File: config.mk
export PLATFORM = asap7
export DESIGN_NAME = time_register
export DESIGN_NICKNAME = d
export VERILOG_FILES = /design/src/rtl/time_register.sv
export SDC_FILE = /design/constraint.sdc
export NUM_CORES = 1
export LEC_CHECK = 0
export ABC_AREA = 0
export BUFFER_PORTS_ARGS = -buffer_cell BUFx2_ASAP7_75t_R
export CAP_MARGIN = 5
export CORE_ASPECT_RATIO = 1.5
export CORE_MARGIN = 1
export CORE_UTILIZATION = 35
export CORNER = BC
export DETAILED_ROUTE_END_ITERATION = 10
export PLACE_DENSITY = 0.67
export SYNTH_ARGS = -nofsm -noshare
export SYNTH_HDL_FRONTEND = slang
export SYNTH_SLANG_ARGS = --single-unit
File: constraint.sdc
# times in ps, capacitances in fF
create_clock -name i_clk -period 415 [get_ports i_clk]
set_clock_uncertainty 20 [all_clocks]
set_input_delay 103.75 -clock i_clk [delete_from_list [all_inputs] [get_ports i_clk]]
set_output_delay 103.75 -clock i_clk [all_outputs]
set_load 1 [all_outputs]
File: src/rtl/time_register.sv
// rtl/time_register.sv - time-of-day hours/minutes/seconds register with button-driven set modes
module time_register #(
    parameter int RESET_HOURS   = 0,
    parameter int RESET_MINUTES = 0,
    parameter int RESET_SECONDS = 0
) (
    input  logic       i_clk,
    input  logic       i_reset_n,
    input  logic       i_1hz_stb,
    input  logic       i_slow_set_stb,
    input  logic       i_fast_set_stb,
    input  logic       i_fast_set,
    input  logic       i_set_hours,
    input  logic       i_set_minutes,
    output logic [4:0] o_hours,
    output logic [5:0] o_minutes,
    output logic [5:0] o_seconds,
    output logic       o_set_active,
    output logic       o_day_stb
);

    localparam logic [1:0] ST_RUN     = 2'd0;
    localparam logic [1:0] ST_SET_MIN = 2'd1;
    localparam logic [1:0] ST_SET_HR  = 2'd2;

    logic [1:0] state_q, state_d;
    logic [4:0] hours_q, hours_d;
    logic [5:0] minutes_q, minutes_d;
    logic [5:0] seconds_q, seconds_d;
    logic       set_active_q;
    logic       day_stb_q, day_stb_d;

    logic       set_stb;
    logic       sec_wrap, min_wrap, hr_wrap;
    logic [5:0] sec_inc, min_inc;
    logic [4:0] hr_inc;

    // Mode follows the button levels; conflicting or released buttons mean RUN.
    always_comb begin
        state_d = ST_RUN;
        if (i_set_hours && !i_set_minutes) begin
            state_d = ST_SET_HR;
        end else if (i_set_minutes && !i_set_hours) begin
            state_d = ST_SET_MIN;
        end
    end

    // Field increments; >= so that an out-of-range value (bad parameter) wraps to 0.
    always_comb begin
        set_stb  = i_fast_set ? i_fast_set_stb : i_slow_set_stb;
        sec_wrap = (seconds_q >= 6'd59);
        min_wrap = (minutes_q >= 6'd59);
        hr_wrap  = (hours_q >= 5'd23);
        sec_inc  = sec_wrap ? 6'd0 : 6'(seconds_q + 6'd1);
        min_inc  = min_wrap ? 6'd0 : 6'(minutes_q + 6'd1);
        hr_inc   = hr_wrap ? 5'd0 : 5'(hours_q + 5'd1);
    end

    // Next time value: only the action of the current mode applies.
    always_comb begin
        hours_d   = hours_q;
        minutes_d = minutes_q;
        seconds_d = seconds_q;
        day_stb_d = 1'b0;
        case (state_q)
            ST_SET_MIN: begin
                seconds_d = 6'd0;
                if (set_stb) begin
                    minutes_d = min_inc;
                end
            end
            ST_SET_HR: begin
                seconds_d = 6'd0;
                if (set_stb) begin
                    hours_d = hr_inc;
                end
            end
            ST_RUN: begin
                if (i_1hz_stb) begin
                    seconds_d = sec_inc;
                    if (sec_wrap) begin
                        minutes_d = min_inc;
                        if (min_wrap) begin
                            hours_d   = hr_inc;
                            day_stb_d = hr_wrap;
                        end
                    end
                end
            end
            default: begin
                seconds_d = 6'd0;
            end
        endcase
    end

    // State and output registers; reset loads the configured time of day.
    always_ff @(posedge i_clk) begin
        if (!i_reset_n) begin
            state_q      <= ST_RUN;
            hours_q      <= 5'(RESET_HOURS);
            minutes_q    <= 6'(RESET_MINUTES);
            seconds_q    <= 6'(RESET_SECONDS);
            set_active_q <= 1'b0;
            day_stb_q    <= 1'b0;
        end else begin
            state_q      <= state_d;
            hours_q      <= hours_d;
            minutes_q    <= minutes_d;
            seconds_q    <= seconds_d;
            set_active_q <= (state_d != ST_RUN);
            day_stb_q    <= day_stb_d;
        end
    end

    assign o_hours      = hours_q;
    assign o_minutes    = minutes_q;
    assign o_seconds    = seconds_q;
    assign o_set_active = set_active_q;
    assign o_day_stb    = day_stb_q;

endmodule

### Word-level counts from Yosys, hierarchy flattened

Cells that the tools add are included.

| storage, ports and cells | value |
|---|---|
| input bits | 8 |
| flip-flop bits (word level) | 21 |
| output and inout bits | 19 |
| word-level logic and storage cells | 46 |

| cells by class | value |
|---|---|
| add/subtract/negate cells | 3 |
| reduce and logical (&&, ||, !) cells | 12 |
| order comparisons | 3 |
| equal/unequal tests | 7 |
| muxes and demuxes | 15 |

Operator list:

| operator | number |
|---|---|
| 2-to-1 mux 6 bit | 5 |
| 2-to-1 mux 5 bit | 5 |
| adder 6 x 1 -> 6 bit, second input constant | 2 |
| greater-or-equal comparator 6 bit, second input constant | 2 |
| one-hot mux 6 bit (2 select lines) | 1 |
| != test 2 bit, second input constant | 5 |
| one-hot mux 5 bit (2 select lines) | 1 |
| AND reduction 5 bit | 2 |
| nonzero test 2 bit | 3 |
| adder 5 x 1 -> 5 bit, second input constant | 1 |
| greater-or-equal comparator 5 bit, second input constant | 1 |
| AND reduction 4 bit | 1 |
| equality test 2 x 1 -> 1 bit, second input constant | 1 |
| equality test 2 bit, second input constant | 1 |
| logical AND 1 bit | 2 |
| logical NOT 1 bit | 2 |
| logical NOT 2 bit | 1 |
| 2-to-1 mux 1 bit | 2 |
| 2-to-1 mux 2 bit | 1 |
| AND reduction 2 bit | 1 |

### Longest topological paths before layout

Gate-level depths: netlist (run 1).

| logic depth | value |
|---|---|
| depth in word-level cells | 6 |
| gate-level depth with buffers | 6 |
| mapped depth without buffers | 5 |

### Least setup slack after synthesis (run 1)

Ideal clock, no wire load.

| path | value |
|---|---|
| kind | input-to-reg |
| from | input port i_1hz_stb |
| to | register minutes_q[2] (netlist: o_minutes[2]) |
| buffers on the path | 0 |
| data arrival time | 204.9 ps |
| stages | 5 |
| data required time | 379.9 ps |
| library setup time | 15.1 ps |
| path slack | 175.1 ps |
| cells stage by stage | INVx1 -> OR3x2 -> AOI211x1 -> AND4x1 -> OA21x2 |

| between the ends | value |
|---|---|
| longest elaborated chain between the ends | 2 |

RTL lines:

| what | RTL line | text |
|---|---|---|
| from (decl) | 9 | `input logic i_1hz_stb,` |
| != test 2 bit (no source line) | n/a |  |
| AND reduction 4 bit (no source line) | n/a |  |
| to (signal assigned) | 101 | `minutes_q <= 6'(RESET_MINUTES);` |
| to (signal assigned) | 108 | `minutes_q <= minutes_d;` |
| to (decl) | 28 | `logic [5:0] minutes_q, minutes_d;` |

Every way passes these cells.
A chain may end at the register's enable or synchronous reset.

### Final worst setup path (run 1)

| path | value |
|---|---|
| from | register hours_q[0] (netlist: o_hours[0]) |
| to | output port o_hours[0] |

RTL lines:

| what | RTL line | text |
|---|---|---|
| from (decl) | 27 | `logic [4:0] hours_q, hours_d;` |
| from (signal assigned) | 100 | `hours_q <= 5'(RESET_HOURS);` |
| from (signal assigned) | 107 | `hours_q <= hours_d;` |
| to (decl) | 15 | `output logic [4:0] o_hours,` |

No word-level cell between the ends.

==> impl_metrics.tcl, run 1 <==
set metrics [dict create \
    synth_comb_area_leader "simple AND/OR/NAND/NOR gates" \
    synth_xor_xnor_area_share_pct 0.968 \
    finalCritPeriodShare_pct 61.3 \
    ys_warn_count 1 \
    routedWlPerCell_um 1.37 \
    via_count 1289 \
    netSwitchingPower_uw 32.5 \
    fraction_of_the_mapped_netlist_area_in_compound_gates_pct 22.5 \
    cts-hold-fix-buffers 0 \
    dp_hpwl_um 248 \
    postCtsResizedCells 0 \
    worst_endpoint_required_time_ps 291 \
    grt_pass1_wl_um 510 \
    m4WireLength_um 26 \
    die-area_um2 79.4 \
    post_cts.repair.setup_buffers 0 \
    synth_simple_gate_area_share_pct 30.5 \
    antenna_left 0 \
    timing_worst_setup_path_type "reg2out" \
    final_util_pct 45.0 \
    placement_rows 30 \
    dominantRegCellSynth "DFFHQNx1" \
    power-per-cell-area_mw_per_mm2 6400 \
    numPortBuffers 26 \
    part_of_the_power_in_the_clock_network_pct 28.0 \
    tritoncts_clock_tree "built" \
    routedLengthm2_um 113 \
    synthArstFlopShare_pct 0 \
    m3WireLength_um 159 \
    tritoncts_buffers 3 \
    boundaryPins 27 \
    grt_setup_unrepaired "no" \
    placement.cell_area_um2 20.0 \
    h-tree-depth 1 \
    synth-seq-cells 21 \
    grt_max_degree 24 \
    die-width_um 7.62 \
    irDropWorstVdd_mv 2.21 \
    comb_power_share_pct 11.0 \
    syn-cell-area_um2 16.6 \
    dominant_cells_by_area_after_synthesis "DFFHQNx1 (37%), AND3x1 (7.9%), INVx1 (6.6%)" \
    p_total_uw 130 \
    status "finished, final reports clean" \
    nNetsFinal 174 \
    post_synth_num_cell_types 28 \
    timing.hold.worst.class "reg2reg" \
    globalRouteTotalUtil_pct 4.87 \
    core_area_um2 45.1 \
    grt_pass1_vias 1225 \
    endpoint_kind "primary output" \
    fmax_mhz 3930 \
    globalRouteOverflowTotal 0 \
    drt_first_pass_iters 2 \
    cts.sink_count 21 \
    synth_adder_area_share_pct 0.792 \
    clk_transition_reported_paths_ps 26 \
    slew_headroom_pct 82.3 \
    switching_share_pct 25.1 \
    remaining_drc_errors 0 \
    sequentialPowerShare_pct 61.0 \
    drt_wl_total_um 309 \
    cell_internal_pwr_uw 97.2 \
    finalWorstPathRequiredPeriod_ps 254 \
    filler_cell_count 245 \
    clk_root_buffer_cell "BUFx2" \
    worst_pin_slew_ps 56.7 \
    worst_path_max_stage_delay_ps 56 \
    post-route-cell-area_um2 20.3 \
    setup.reg_to_reg.worst_slack_ps 204 \
    p_leak_nw 12.3 \
    viasPerCell 5.73 \
    crit_path_cell_trace "INVx1 -> BUFx2" \
    share_of_synthesized_area_occupied_by_flip_flops_and_latches_pct 37.0 \
    clockBufferDepth 2 \
    timing_hold_violations_final 0 \
    starting_utilization_of_the_core_area_pct 36.8 \
    path_max_fanout 6 \
    setup-violations-final 0 \
    worst_setup_path_start_kind "flop" \
    y_dimension_of_the_die_um 10.4 \
    antenna-diode-count 0 \
    arrival_ps 131 \
    area_growth_syn_to_layout_pct 22.4 \
    drive_gt1_share_pct 35.2 \
    final_max_slew_viol_count 0 \
    fin_tns_setup_ps 0 \
    gp_congestion 0.503 \
    post_synth.cell_area_avg_um2 0.120 \
    syn-num-nets 146 \
    clk_latency_ps 35 \
    synth.top_cell.area_share_pct 37.0 \
    dr_iter_0_viols 56 \
    syn_inst 138 \
    synth_area_leader_cell "DFFHQNx1" \
    critical-path-slowest-cell "DFFHQNx1" \
    drv.max_cap_violation_count 0 \
]
==> metrics by stage <==
step                std cells  hold WS [ps]  setup slack [ps]
floorplan                 138          17.6               175
global placement          221          19.6               154
detailed placement        221          19.5               151
CTS                       225          20.3               160
global route              225          21.9               155
finish                    225          19.9               161
==> layout make-up <==
type,instances,area (um2),share of cell area (%)
multi-input cells,88,9.07,44.7
clock buffers,4,0.292,1.44
well taps,60,1.75,8.63
flip-flops and latches,21,6.12,30.2
inverters,26,1.15,5.68
repair buffers,26,1.90,9.35
==> worst paths after layout <==
check               start            to  cells past startpoint
max            o_hours[0]    o_hours[0]                      2
min          o_seconds[5]  o_seconds[5]                      1
max reg2reg    state_q[0]    o_hours[2]                      5
min reg2reg  o_seconds[5]  o_seconds[5]                      1
==> worst max-delay path, delay by kind of cell, from the launching register on <==
kind | cells | cell delay (ps)
DFF | 1 | 56
buffers and inverters | 2 | 39
==> power by group through the flow <==
stage               Clock [mW]  Combinational [mW]  Sequential [mW]
floorplan                    0              0.0108           0.0819
global placement             0              0.0142           0.0822
detailed placement           0              0.0144           0.0823
CTS                     0.0367              0.0144           0.0792
global route            0.0395              0.0150           0.0794
finish                  0.0363              0.0143           0.0792
==> layout by cell type (no fill, tap or decap) <==
cell,n
AOI211x1,2
AOI22x1,1
AOI21x1,2
DFFHQNx1,21
OAI21x1,3
XNOR2x2,1
AND2x4,1
AO211x2,1
AND4x1,2
INVx2,1
BUFx2,30
MAJx2,1
OA21x2,4
INVx1,25
AO21x1,12
OA211x2,3
AO32x1,4
OR4x1,2
AND5x1,4
NAND2x1,5
NOR2x1,3
AND2x2,7
AND3x1,15
NOR3x1,2
OR2x2,6
AO22x2,1
OR3x1,4
OR3x2,2
==> per-layer routing <==
metal / share of wire (%) / GRT usage, % / vias to the layer above
M4: 8.4 / 2.13 / 14
M3: 51 / 10.1 / 68
M2: 37 / 9.39 / 676
M1: - / - / 531
M7: 0 / 0 / -
M6: 0 / 0 / 0
M5: 2.9 / 2.04 / 0
==> state kept, by name, indices dropped and copies added, names as in the netlist <==
| signal | count |
|---|---|
| o_minutes | 6 |
| o_seconds | 6 |
| o_hours | 5 |
| state_q | 2 |
| o_day_stb | 1 |
| o_set_active | 1 |
==> synth_stat cells, types with 2 or more instances <==
master     n
OA211x2    3
OR3x2      2
AOI21x1    2
AO21x1    12
NAND2x1    5
AND2x2     7
AND5x1     4
OR3x1      4
AOI211x1   2
OR2x2      6
OR4x1      2
OA21x2     4
AND4x1     2
INVx1     25
AO32x1     4
NOR3x1     2
DFFHQNx1  21
OAI21x1    3
BUFx2      3
AND3x1    15
NOR2x1     3
==> cells by family after synthesis <==
logic type / after synthesis
buf+inv: 29
fa+ha+maj: 1
simple gates: 53
xor+xnor: 1
flops: 21
compound gates: 33
(Power assumes the default switching activity.)
==> run 2: changes to the inputs <==
--- a/config.mk
+++ b/config.mk
@@ -5,7 +5,7 @@
 export SDC_FILE = /design/constraint.sdc
 export NUM_CORES = 1
 export LEC_CHECK = 0
-export ABC_AREA = 0
+export ABC_AREA = 1
 export BUFFER_PORTS_ARGS = -buffer_cell BUFx2_ASAP7_75t_R
 export CAP_MARGIN = 5
 export CORE_ASPECT_RATIO = 1.5
@@ -13,7 +13,7 @@
 export CORE_UTILIZATION = 35
 export CORNER = BC
 export DETAILED_ROUTE_END_ITERATION = 10
-export PLACE_DENSITY = 0.67
+export PLACE_DENSITY = 0.68
 export SYNTH_ARGS = -nofsm -noshare
 export SYNTH_HDL_FRONTEND = slang
 export SYNTH_SLANG_ARGS = --single-unit
==> constraint.sdc (replaced) <==
# times in ps, capacitances in fF
create_clock -name i_clk -period 230 [get_ports i_clk]
set_clock_uncertainty 20 [all_clocks]
set_input_delay 57.5 -clock i_clk [delete_from_list [all_inputs] [get_ports i_clk]]
set_output_delay 57.5 -clock i_clk [all_outputs]
set_load 1 [all_outputs]
==> run 2 against run 1 <==
Net effect:
- register-to-register slack worse by 170 ps
- core utilization is 1.6 points lower
- design area increased by 22%
- hold slack got worse by 3.1 ps
- first-iteration DRC count fell by 86%
- critical path depth stayed put
- critical path type unchanged
==> impl_metrics.tcl, run 2 <==
set metrics [dict create \
    worst_pin_slew_ps 60.8 \
    synthArstFlopShare_pct 0 \
    routedLengthm2_um 120 \
    viasPerCell 5.07 \
    die-width_um 8.28 \
    via_count 1378 \
    nNetsFinal 213 \
    syn_inst 175 \
    filler_cell_count 318 \
    clk_root_buffer_cell "BUFx2" \
    arrival_ps 132 \
    timing_worst_setup_path_type "reg2out" \
    fin_tns_setup_ps 0 \
    critical-path-slowest-cell "DFFHQNx1" \
    worst_endpoint_required_time_ps 153 \
    drt_wl_total_um 333 \
    m3WireLength_um 180 \
    clk_latency_ps 35 \
    crit_path_cell_trace "INVx1 -> BUFx2" \
    area_growth_syn_to_layout_pct 19.6 \
    timing.hold.worst.class "reg2reg" \
    starting_utilization_of_the_core_area_pct 36.3 \
    path_max_fanout 5 \
    numPortBuffers 26 \
    tritoncts_clock_tree "built" \
    post_synth_num_cell_types 25 \
    postCtsResizedCells 0 \
    clockBufferDepth 2 \
    p_leak_nw 14.5 \
    power-per-cell-area_mw_per_mm2 9940 \
    worst_path_max_stage_delay_ps 56 \
    remaining_drc_errors 0 \
    die-area_um2 94.5 \
    timing_hold_violations_final 0 \
    placement.cell_area_um2 24.5 \
    antenna-diode-count 0 \
    slew_headroom_pct 81.0 \
    syn-num-nets 183 \
    syn-cell-area_um2 20.7 \
    synthMostInstantiatedCell "INVx1" \
    fmax_mhz 4770 \
    finalCritPeriodShare_pct 91.2 \
    synth.top_cell.area_share_pct 29.6 \
    core_area_um2 57.0 \
    grt_setup_unrepaired "no" \
    synth_area_leader_cell "DFFHQNx1" \
    post_cts.repair.setup_buffers 0 \
    synthTopCellsByCount "INVx1 (30), NOR2x1 (24), NAND2x1 (22)" \
    mostFrequentLayoutCells "INVx1 (30), BUFx2 (30), NOR2x1 (24), NAND2x1 (22)" \
    drive_gt1_share_pct 25.0 \
    h-tree-depth 1 \
    dp_hpwl_um 281 \
    share_of_synthesized_area_occupied_by_flip_flops_and_latches_pct 29.6 \
    worst_setup_path_start_kind "flop" \
    setup-violations-final 0 \
    gp_congestion 0.475 \
    synth-seq-cells 21 \
    irDropWorstVdd_mv 2.27 \
    path_delay_family "flip-flops" \
    boundaryPins 27 \
    antenna_left 0 \
    post_synth.cell_area_avg_um2 0.118 \
    multi_input_comb_area_um2 12.7 \
    finalWorstPathRequiredPeriod_ps 210 \
    grt_max_degree 15 \
    tritoncts_buffers 3 \
    y_dimension_of_the_die_um 11.4 \
    routedWlPerCell_um 1.22 \
    cp_num_buf_inv 2 \
    cts-hold-fix-buffers 0 \
    final_max_slew_viol_count 0 \
    grt_pass1_wl_um 568 \
    dominant_cells_by_area_after_synthesis "DFFHQNx1 (30%), AOI21x1 (12%), NOR2x1 (10%)" \
    endpoint_kind "primary output" \
    clk_transition_reported_paths_ps 27 \
    globalRouteTotalUtil_pct 4.67 \
    cts.sink_count 21 \
    placement_rows 34 \
    post-route-cell-area_um2 24.8 \
    m4WireLength_um 14 \
    area.sequential_um2 6.12 \
    dominantRegCellSynth "DFFHQNx1" \
    drt_first_pass_iters 2 \
    globalRouteOverflowTotal 0 \
    drv.max_cap_violation_count 0 \
    grt_pass1_vias 1446 \
    ys_warn_count 1 \
    status "finished, final reports clean" \
    dr_iter_0_viols 8 \
]
==> run 2: changes by cell type in the layout (fill, tap and decap cells not counted), moves of 5 or more <==
| cell | delta |
|---|---|
| NOR2x1 | +21 |
| AOI21x1 | +19 |
| OAI21x1 | +15 |
| OR2x2 | -5 |
| NAND2x1 | +17 |
| NAND3x1 | +6 |
| AND3x1 | -12 |
| AO21x1 | -10 |
| INVx1 | +5 |
==> run 2: worst register-to-register path: cells and delay by family (launching register included) <==
kind	cells	stage delay [ps]
and+or+nand+nor	3	44
DFF	1	53
buffers and inverters	1	16
AOI/OAI and AO/OA	3	50
==> run 2: cell type report <==
cell class                 count  share of cell area [%]
multi-input combinational    118                    51.1
sequential                    21                    24.7
timing repair buffer          29                    8.71
tap                           68                    8.00
inverter                      32                    6.24
clock buffer                   4                    1.18
==> run 2: power breakdown <==
part	internal, mW	switching [mW]
Clock	0.0233	0.0423
Combinational	0.0134	0.0245
Sequential	0.139	0.00356
Total	0.176	0.0703
==> run 2: cells by family (layout without fill, tap and decap cells) <==
| group | Yosys count | count (layout) | share of synthesized area, % |
|---|---|---|---|
| buffers and inverters | 36 | 65 | 9.23 |
| AND/OR/NAND/NOR | 71 | 71 | 34.3 |
| XOR/XNOR | 4 | 4 | 3.10 |
| flip-flops | 21 | 21 | 29.6 |
| AO/OA/AOI/OAI | 43 | 43 | 23.8 |
==> run 2: final timing paths <==
| kind | endpoint | from | cells after the start | slack [ps] |
|---|---|---|---|---|
| worst max-delay path | o_minutes[3] | o_minutes[3] | 2 | 20 |
| worst min-delay path | o_seconds[5] | o_seconds[5] | 1 | 17 |
| worst max register to register | o_minutes[1] | o_seconds[0] | 7 | 36 |
| worst min register to register | o_seconds[5] | o_seconds[5] | 1 | 17 |
==> run 2: stage by stage <==
stage / utilization, % / cells / power, mW / hold slack (ps) / setup WS (ps)
after floorplan: - / 175 / 0.178 / 15.3 / 27.7
after global placement: 42.9 / 268 / 0.186 / 16.1 / 20.3
after detailed placement: 42.9 / 268 / 0.187 / 16.3 / 18.7
after CTS: 43.5 / 272 / 0.249 / 17.3 / 19.2
after global routing: 43.5 / 272 / 0.254 / 18.0 / 13.8
final: 43.5 / 272 / 0.246 / 16.8 / 20.3
==> run 2: routing by layer <==
layer / global-route usage, % / part of all wire (%) / vias up
M1: - / - / 613
M4: 1.06 / 4.2 / 17
M3: 10.2 / 54 / 37
M7: 0 / 0 / -
M2: 8.75 / 36 / 711
M6: 0 / 0 / 0
M5: 2.52 / 5.1 / 0
==> run 3: changes to the inputs <==
--- a/config.mk
+++ b/config.mk
@@ -14,6 +14,7 @@
 export CORNER = BC
 export DETAILED_ROUTE_END_ITERATION = 10
 export PLACE_DENSITY = 0.68
+export REMOVE_ABC_BUFFERS = 1
 export SYNTH_ARGS = -nofsm -noshare
 export SYNTH_HDL_FRONTEND = slang
 export SYNTH_SLANG_ARGS = --single-unit
==> run 3 against run 2 <==
Net effect:
- core utilization grew 0.15 points
- hold slack better by 0.25 ps
- maximum frequency grew 0.25%
- critical endpoint unchanged
- non-clock buffer count rose by 1
==> impl_metrics.tcl, run 3 (synthesis results as in run 2) <==
set metrics [dict create \
    tritoncts_buffers 3 \
    antenna_left 0 \
    status "finished, final reports clean" \
    globalRoutem4Util_pct 1.15 \
    final_max_slew_viol_count 0 \
    placement_rows 34 \
    post-route-cell-area_um2 24.9 \
    globalRouteTotalUtil_pct 4.72 \
    arrival_ps 132 \
    endpoint_kind "primary output" \
    antenna-diode-count 0 \
    critical-path-slowest-cell "DFFHQNx1" \
    clk_root_buffer_cell "BUFx2" \
    worst_pin_slew_ps 62.8 \
    nNetsFinal 214 \
    irDropWorstVdd_mv 2.37 \
    grt_pass1_wl_um 587 \
    place_inst 269 \
    viasPerCell 5.18 \
    postCtsResizedCells 0 \
    boundaryPins 27 \
    m2_usage_pct 8.98 \
    globalRouteOverflowTotal 0 \
    drv.max_cap_violation_count 0 \
    drt_first_pass_iters 2 \
    cts-hold-fix-buffers 0 \
    grt.m3_usage_pct 10.6 \
    slew_headroom_pct 80.4 \
    m3WireLength_um 189 \
    worst_path_max_stage_delay_ps 44 \
    tritoncts_clock_tree "built" \
    dr_iter_0_viols 28 \
    die-area_um2 94.5 \
    h-tree-depth 1 \
    cts.sink_count 21 \
    timing_hold_violations_final 0 \
    fmax_mhz 4780 \
    m4WireLength_um 18 \
    multi_input_comb_area_um2 12.7 \
    path_delay_family "buffers and inverters" \
    grt_setup_unrepaired "no" \
    dp_hpwl_um 287 \
    grt_pass1_vias 1371 \
    via_count 1413 \
    numPortBuffers 26 \
    fin_tns_setup_ps 0 \
    core_area_um2 57.0 \
    clk_latency_ps 35 \
    power-per-cell-area_mw_per_mm2 9890 \
    routing_layer_with_the_top_usage_in_global_route "M3" \
    routedWlPerCell_um 1.25 \
    area_growth_syn_to_layout_pct 20.1 \
    post_cts.repair.setup_buffers 0 \
    clk_transition_reported_paths_ps 27 \
    finalWorstPathRequiredPeriod_ps 209 \
    stdcell_count 273 \
    filler_cell_count 342 \
    crit_path_cell_trace "BUFx3 -> INVx1 -> BUFx2" \
    clockBufferDepth 2 \
    finalCritPeriodShare_pct 90.9 \
    worst_endpoint_required_time_ps 153 \
    starting_utilization_of_the_core_area_pct 36.3 \
    path_max_fanout 4 \
    drive_gt1_share_pct 25.4 \
    p_total_uw 246 \
    routedLengthm2_um 117 \
    y_dimension_of_the_die_um 11.4 \
    placement.cell_area_um2 24.6 \
    setup-violations-final 0 \
    grt_max_degree 15 \
    worst_setup_path_start_kind "flop" \
    area.sequential_um2 6.12 \
    die-width_um 8.28 \
    mostFrequentLayoutCells "INVx1 (30), BUFx2 (30), NOR2x1 (24), NAND2x1 (22)" \
    remaining_drc_errors 0 \
    gp_congestion 0.488 \
    timing.hold.worst.class "reg2reg" \
    timing_worst_setup_path_type "reg2out" \
    cp_num_buf_inv 3 \
    p_leak_nw 14.6 \
    drt_wl_total_um 340 \
]
==> run 3: per-stage QoR <==
step	utilization, %	hold WS [ps]	setup slack (ps)
6_report	43.6	17.1	20.8
5_1_grt	43.6	19.4	15.7
4_1_cts	43.6	17.9	19.5
3_5_place_dp	43.1	17.1	16.9
3_3_place_gp	43.1	16.1	19.5
2_1_floorplan	-	15.3	15.3
==> run 3: worst paths after layout <==
| path | end | start | slack [ps] | cells after the start |
|---|---|---|---|---|
| max | o_minutes[3] | o_minutes[3] | 21 | 3 |
| min | o_seconds[5] | o_seconds[5] | 17 | 1 |
| max reg2reg | o_minutes[1] | o_seconds[0] | 38 | 7 |
| min reg2reg | o_seconds[5] | o_seconds[5] | 17 | 1 |
==> run 3: final cells by class <==
class                           count  area share (%)
Clock buffer                        4            1.17
Inverter                           32            6.22
Multi-Input combinational cell    118            51.0
Sequential cell                    21            24.6
Tap cell                           68            7.98
Timing Repair Buffer               30            9.03
==> run 3: report_power, final <==
group	switching, mW	leakage [nW]	internal (mW)
Combinational	0.0244	11.0	0.0134
Sequential	0.00368	3.45	0.139
Clock	0.0419	0.174	0.0233
Total	0.0700	14.6	0.176
==> run 3: routing by layer <==
| metal | part of all wire [%] | vias to the layer above |
|---|---|---|
| M6 | 0 | 0 |
| M5 | 4.4 | 0 |
| M4 | 5.3 | 17 |
| M3 | 56 | 49 |
| M7 | 0 | - |
| M2 | 34 | 732 |
| M1 | - | 615 |
